File: config.mk
export PLATFORM = asap7
export DESIGN_NAME = mem_bus_arbiter
export DESIGN_NICKNAME = d
export VERILOG_FILES = /design/src/rtl/mem_bus_arbiter.sv
export SDC_FILE = /design/constraint.sdc
export NUM_CORES = 1
export LEC_CHECK = 0
export BUFFER_PORTS_ARGS = -buffer_cell BUFx4_ASAP7_75t_R
export CORE_MARGIN = 1
export CORE_UTILIZATION = 51
export CORNER = TC
export CTS_CLUSTER_SIZE = 28
export DETAILED_ROUTE_END_ITERATION = 6
export MAX_ROUTING_LAYER = M5
export PLACE_DENSITY = 0.91
export RECOVER_POWER = 100
export SYNTH_ARGS = -nofsm -noshare
export SYNTH_HDL_FRONTEND = slang
export SYNTH_SLANG_ARGS = --single-unit
File: constraint.sdc
# times in ps, capacitances in fF
create_clock -name clk -period 310 [get_ports clk]
set_clock_uncertainty 5 [all_clocks]
set_input_delay 31 -clock clk [delete_from_list [all_inputs] [get_ports clk]]
set_output_delay 31 -clock clk [all_outputs]
set_load 1 [all_outputs]
File: src/rtl/mem_bus_arbiter.sv
// Shares one memory bus between fetch (I) and memory-stage (D) requesters, one transaction at a time.
// Optional `MEM_ARB_ROUND_ROBIN_EN alternates grants under contention; default is fixed D-over-I.
module mem_bus_arbiter #(
    parameter int unsigned ADDR_W = 64,
    parameter int unsigned DATA_W = 64
) (
    input  logic                  clk,
    input  logic                  reset,

    input  logic                  ireq_valid,
    input  logic [ADDR_W-1:0]     ireq_addr,
    input  logic [2:0]            ireq_size,
    output logic                  iresp_data_ok,
    output logic [DATA_W-1:0]     iresp_rdata,

    input  logic                  dreq_valid,
    input  logic [ADDR_W-1:0]     dreq_addr,
    input  logic [2:0]            dreq_size,
    input  logic [DATA_W/8-1:0]   dreq_strobe,
    input  logic [DATA_W-1:0]     dreq_wdata,
    output logic                  dresp_data_ok,
    output logic [DATA_W-1:0]     dresp_rdata,

    output logic                  bus_valid,
    output logic                  bus_is_write,
    output logic [ADDR_W-1:0]     bus_addr,
    output logic [2:0]            bus_size,
    output logic [DATA_W/8-1:0]   bus_strobe,
    output logic [DATA_W-1:0]     bus_wdata,
    input  logic                  bus_ready,
    input  logic [DATA_W-1:0]     bus_rdata
);

    localparam int unsigned STRB_W = DATA_W / 8;
    localparam logic OWN_I = 1'b0;
    localparam logic OWN_D = 1'b1;

    typedef enum logic [1:0] {
        S_IDLE    = 2'd0,
        S_WAITING = 2'd1,
        S_OVER    = 2'd2
    } state_t;

    state_t state;
    logic   owner;
    logic   pick_d;

`ifdef MEM_ARB_ROUND_ROBIN_EN
    logic last_grant;

    // Under contention the port that did not win last time goes first.
    always_comb begin
        pick_d = dreq_valid;
        if (dreq_valid && ireq_valid) begin
            pick_d = (last_grant == OWN_I);
        end
    end
`else
    // Memory stage always wins: it stalls fetch, so serving fetch first could deadlock.
    always_comb begin
        pick_d = dreq_valid;
    end
`endif

    always_ff @(posedge clk) begin
        if (reset) begin
            state         <= S_IDLE;
            owner         <= OWN_I;
            bus_valid     <= 1'b0;
            bus_is_write  <= 1'b0;
            bus_addr      <= '0;
            bus_size      <= '0;
            bus_strobe    <= '0;
            bus_wdata     <= '0;
            iresp_data_ok <= 1'b0;
            iresp_rdata   <= '0;
            dresp_data_ok <= 1'b0;
            dresp_rdata   <= '0;
`ifdef MEM_ARB_ROUND_ROBIN_EN
            last_grant    <= OWN_I;
`endif
        end else begin
            case (state)
                S_IDLE: begin
                    if (ireq_valid || dreq_valid) begin
                        state     <= S_WAITING;
                        bus_valid <= 1'b1;
                        owner     <= pick_d;
`ifdef MEM_ARB_ROUND_ROBIN_EN
                        last_grant <= pick_d;
`endif
                        if (pick_d) begin
                            bus_is_write <= |dreq_strobe;
                            bus_addr     <= dreq_addr;
                            bus_size     <= dreq_size;
                            bus_strobe   <= dreq_strobe;
                            bus_wdata    <= dreq_wdata;
                        end else begin
                            bus_is_write <= 1'b0;
                            bus_addr     <= ireq_addr;
                            bus_size     <= ireq_size;
                            bus_strobe   <= STRB_W'(0);
                            bus_wdata    <= DATA_W'(0);
                        end
                    end
                end
                // Bus request is held unchanged until the bus completes; no timeout.
                S_WAITING: begin
                    if (bus_ready) begin
                        state     <= S_OVER;
                        bus_valid <= 1'b0;
                        if (owner == OWN_D) begin
                            dresp_rdata   <= bus_rdata;
                            dresp_data_ok <= 1'b1;
                        end else begin
                            iresp_rdata   <= bus_rdata;
                            iresp_data_ok <= 1'b1;
                        end
                    end
                end
                S_OVER: begin
                    state         <= S_IDLE;
                    iresp_data_ok <= 1'b0;
                    dresp_data_ok <= 1'b0;
                end
                default: begin
                    state <= S_IDLE;
                end
            endcase
        end
    end

endmodule

; ---- Yosys cells after proc, flatten, opt, wreduce, memory -nomap -nowiden
; Cells that the tools add are included.
[word_totals]
reg_bits = 274
[classes]
eq_ne = 6
n_mux = 17
reduce_logical = 12
n_bitwise = 1
[ops]
columns = op, n
row1 = $mux 64, 2
row2 = $reduce_and 3->1, 5
row3 = $mux 8, 1
row4 = $ne 2x2->1 const B, 4
row5 = $reduce_or 8->1, 1
row6 = $mux 1, 7
row7 = $pmux 1 s2, 3
row8 = $mux 2, 2
row9 = $pmux 2 s2, 1
row10 = $reduce_and 2->1, 2
row11 = $reduce_bool 2->1, 2
row12 = $mux 3, 1
row13 = $eq 2x1->1 const B, 1
row14 = $eq 2x2->1 const B, 1
row15 = $logic_not 2->1, 1
row16 = $logic_or 1x1->1, 1
row17 = $not 1->1, 1

; ---- Logic depth before layout (Yosys ltp)
[depth]
word_depth = 3
depth_mapped = 7

; ---- Worst setup path after synthesis
; No wires, ideal clock.
[synth_timing]
path_type = flip-flop to flip-flop
startpoint = reg state[1]
endpoint = reg bus_addr[37]
path_stages_with_launch = 8
setup_time_ps = 20.4
required_ps = 284.6
path_buffers = 4
slack_ps = 64.3
t_arrival_ps = 220.4
cell_sequence = DFFHQNx1 -> BUFx4f -> OA211x2 -> BUFx6f -> BUFx6f -> BUFx6f -> OA211x2 -> AOI211x1
[synth_via]
elab_chain_cells = 2
[synth_rtl]
columns = item, line_no
row1 = from (decl), 44  ; state_t state;
row2 = from (signal assigned), 67  ; state <= S_IDLE;
row3 = from (signal assigned), 86  ; state <= S_WAITING;
row4 = from (signal assigned), 110  ; state <= S_OVER;
row5 = $logic_not 2->1, 83  ; case (state)
row6 = $reduce_and 2->1 (no source line), n/a
row7 = to (signal assigned), 94  ; bus_addr <= dreq_addr;
row8 = to (signal assigned), 100  ; bus_addr <= ireq_addr;
row9 = to (decl), 26  ; output logic [ADDR_W-1:0] bus_addr,
; Every way passes these cells.
; A chain may end at the register's enable or synchronous reset.

; ---- Worst setup path after layout
[layout_timing]
startpoint = reg state[1]
endpoint = reg iresp_rdata[44]
[layout_via]
elab_chain_cells = 2
[layout_rtl]
columns = item, line_no
row1 = $eq 2x1->1, 83
row2 = $reduce_and 3->1 (no source line), n/a
row3 = to (signal assigned), 116  ; iresp_rdata <= bus_rdata;
row4 = to (decl), 14  ; output logic [DATA_W-1:0] iresp_rdata,
; Every way passes these cells.

==> out/qor.csv <==
stage;metric;value;unit
timing;post-route-period-util;1.09;
setup_path;cp_slowest_cell;DFFHQNx2;
yosys;yosysSeqAreaShare;0.420;
finish;drive_gt1_frac;0.567;
pwr;leakage;282;nW
grt;grt.overflow.total;0;
worst_hold_path;hp-start;dreq_addr[59];
yosys;yosysTopAreaCellShare;0.420;
route;wire_per_inst;2.92;microns
floorplan;die_h;21.3;microns
grt;top_usage_layer;M3;
placed_design;place_inst;2086;
placed_design;hpwl;3840;microns
clock_tree;clkSinkCount;274;
route;detail-route-antenna-nets;0;
grt;use_m4;0.0822;
floorplan;dieArea;454;sq um
grt;grtUsagem2;0.342;
yosys;netlist_area;190;sq um
pwr;powerDensity;9490;nW/um^2
floorplan;dieWidth;21.3;microns
timing;slew_violations;0;
clock_tree;numCtsBuffers;31;
setup_path;critPathLaunchType;flip-flop;
pwr;finalPower;2.84;mW
yosys;syn_inst;1523;
route;dr.pass1.iters;4;
yosys;syn_avg_cell_area;0.125;sq um
clock_tree;clockBufferDepth;3;
floorplan;core_area;370;sq um
finish;final_cell_area;300;sq um
setup_path;max_stage_delay;62;ps
timing;rsz0062_at_grt;true;
placed_design;portBuffers;545;
floorplan;initial_core_util;0.515;
setup_path;cp.required;402;ps
yosys;ys.flop_type;DFFHQNx1;
grt;grt_max_degree;130;
setup_path;worstPathArrival;430;ps
clock_tree;htreeDepth;1;
yosys;yosysUniqueCellTypes;24;
yosys;synth_seq_cells;274;
setup_path;crit_start;state[1];
clock_tree;cts-root-buf;BUFx4;
route;viasPerCell;7.48;
status;outcome;finished, violations left;
finish;syn_to_final_growth;57.4;%
timing;hold_viol_final;0;
timing;slew_headroom;0.0688;
setup_path;reg2reg_from;state[1];
route;wl;8210;microns
setup_path;crit_buf_inv;4;
timing;layout_setup_ws;-27.5;ps
finish;nets;2929;
route;via_count;21100;
setup_path;path_cells;BUFx10 > INVx2 > OR4x1 > BUFx8 > AOI211x1 > BUFx2;
timing;setup_viol;53;
yosys;synth_area_leaders;DFFHQNx1 42%, AOI211x1 12%, INVx1 11%;
finish;diodes;0;
placed_design;routabilityCongestion;0.628;
timing;min_period;338;ps
yosys;synth-warning-count;1;
flow_run;maxCapViolations;0;
yosys;synth_nets;1798;
finish;fillCellCount;1064;
finish;fin_cells;2816;
grt;grt_use_total;0.231;
grt;grt_pass1_wl;10300;microns
floorplan;pin_count;546;
setup_path;critical_path.top_delay_family;buffers and inverters;
clock_tree;insertion_delay;106;ps
timing;holdWs;4.12;ps
floorplan;fp-row-count;71;
status;violations;negative setup slack;
clock_tree;path_clk_slew;20;ps
route;first_iter_violations;553;
pwr;vdd.ir_drop.worst;4340;uV
timing;tightest_slew;298;ps
placed_design;dpl-instance-area;243;sq um
setup_path;worstPathMaxFanout;71;
grt;first_global_vias;17900;
grt;grtUsagem3;0.369;
clock_tree;tritoncts;done;
yosys;ys_async_sr_fraction;0;
setup_path;cp-end-kind;flip-flop;
worst_hold_path;worstHoldPathType;input port to flip-flop;
timing;max_freq;2.96;GHz
timing;setup_tns;-248;ps
route;drc;0;
setup_path;worstSetupPathType;flip-flop to flip-flop;
yosys;yosysTopAreaCell;DFFHQNx1;
## state kept, by name, summed over array words and instances (netlist names)
name,count
bus_addr,64
bus_is_write,1
bus_size,3
bus_strobe,8
bus_valid,1
bus_wdata,64
dresp_data_ok,1
dresp_rdata,64
iresp_data_ok,1
iresp_rdata,64
owner,1
state,2
## worst reg2reg max path: cells and delay by family (launching register included)
family / cells / stage delay [ps]
AND/OR/NAND/NOR: 1 / 20
flip-flops: 1 / 62
buffers and inverters: 4 / 137
AO/OA/AOI/OAI: 1 / 105
## power breakdown
part	internal (mW)	leakage (nW)	switching [mW]
Sequential	1.15	61.4	0.0567
Clock	0.429	9.54	0.393
Combinational	0.441	211	0.368
## path summary, 6_finish.rpt
| check | endpoint | slack [ps] | depth (start not counted) |
|---|---|---|---|
| min | bus_addr[59] | 4 | 6 |
| max reg2reg | iresp_rdata[44] | -28 | 6 |
| max | iresp_rdata[44] | -28 | 6 |
| min reg2reg | bus_addr[51] | 54 | 1 |
## cells by family after synthesis
| logic type | count (synthesis) | share of synthesized area |
|---|---|---|
| AO/OA/AOI/OAI | 346 | 0.263 |
| buffers and inverters | 627 | 0.169 |
| flip-flops | 274 | 0.420 |
| AND/OR/NAND/NOR | 276 | 0.147 |
## layout by cell type (no fill, tap or decap), drive strengths merged
cell / count
OAI21: 1
AOI21: 2
OA211: 132
AND5: 64
AO32: 1
AO21: 2
INV: 480
OR4: 2
OA21: 4
BUF: 1298
OR5: 65
AND4: 2
OAI22: 72
AND3: 1
AND2: 73
NAND2: 67
NOR2: 1
DFFHQN: 274
AOI211: 131
NAND3: 1
OA31: 1
## cell type report
class / instances / area, sq um / area share
Timing Repair Buffer: 1246 / 109 / 0.364
Sequential cell: 274 / 80.0 / 0.267
Multi-Input combinational cell: 622 / 78.1 / 0.261
Inverter: 479 / 21.0 / 0.0701
Clock buffer: 52 / 7.35 / 0.0245
Tap cell: 142 / 4.14 / 0.0138
Clock inverter: 1 / 0.0729 / 0.000243
## layer usage
layer	wire length, microns	vias up
M1	-	7303
M2	2210	10700
M3	4060	2460
M4	1280	564
M5	661	0
M6	0	0
M7	0	-
## synthesized netlist by cell type, drive strengths merged, types with 4 or more instances
library cell	count
INV	479
OAI22	72
AOI211	131
NAND2	67
BUF	148
OR5	65
AND5	64
OA21	4
OA211	132
AND2	73
DFFHQN	274
## repair_timing
| item | 4_1_cts | 5_1_grt |
|---|---|---|
| setup endpoints to repair | 0 | 29 |
| resized for setup | 0 | 5 |
| setup buffers | 0 | 2 |
| hold endpoints to repair | 274 | 196 |
| hold buffers | 430 | 245 |
## stage by stage
| step | utilization | setup WS (ps) |
|---|---|---|
| after floorplan | - | 64.3 |
| after global placement | 0.657 | 39.5 |
| after detailed placement | 0.657 | 37.2 |
| after CTS | 0.762 | 2.16 |
| after global routing | 0.811 | -28.6 |
| final | 0.811 | -27.5 |
Note: power is estimated with default switching activity, not from simulation.
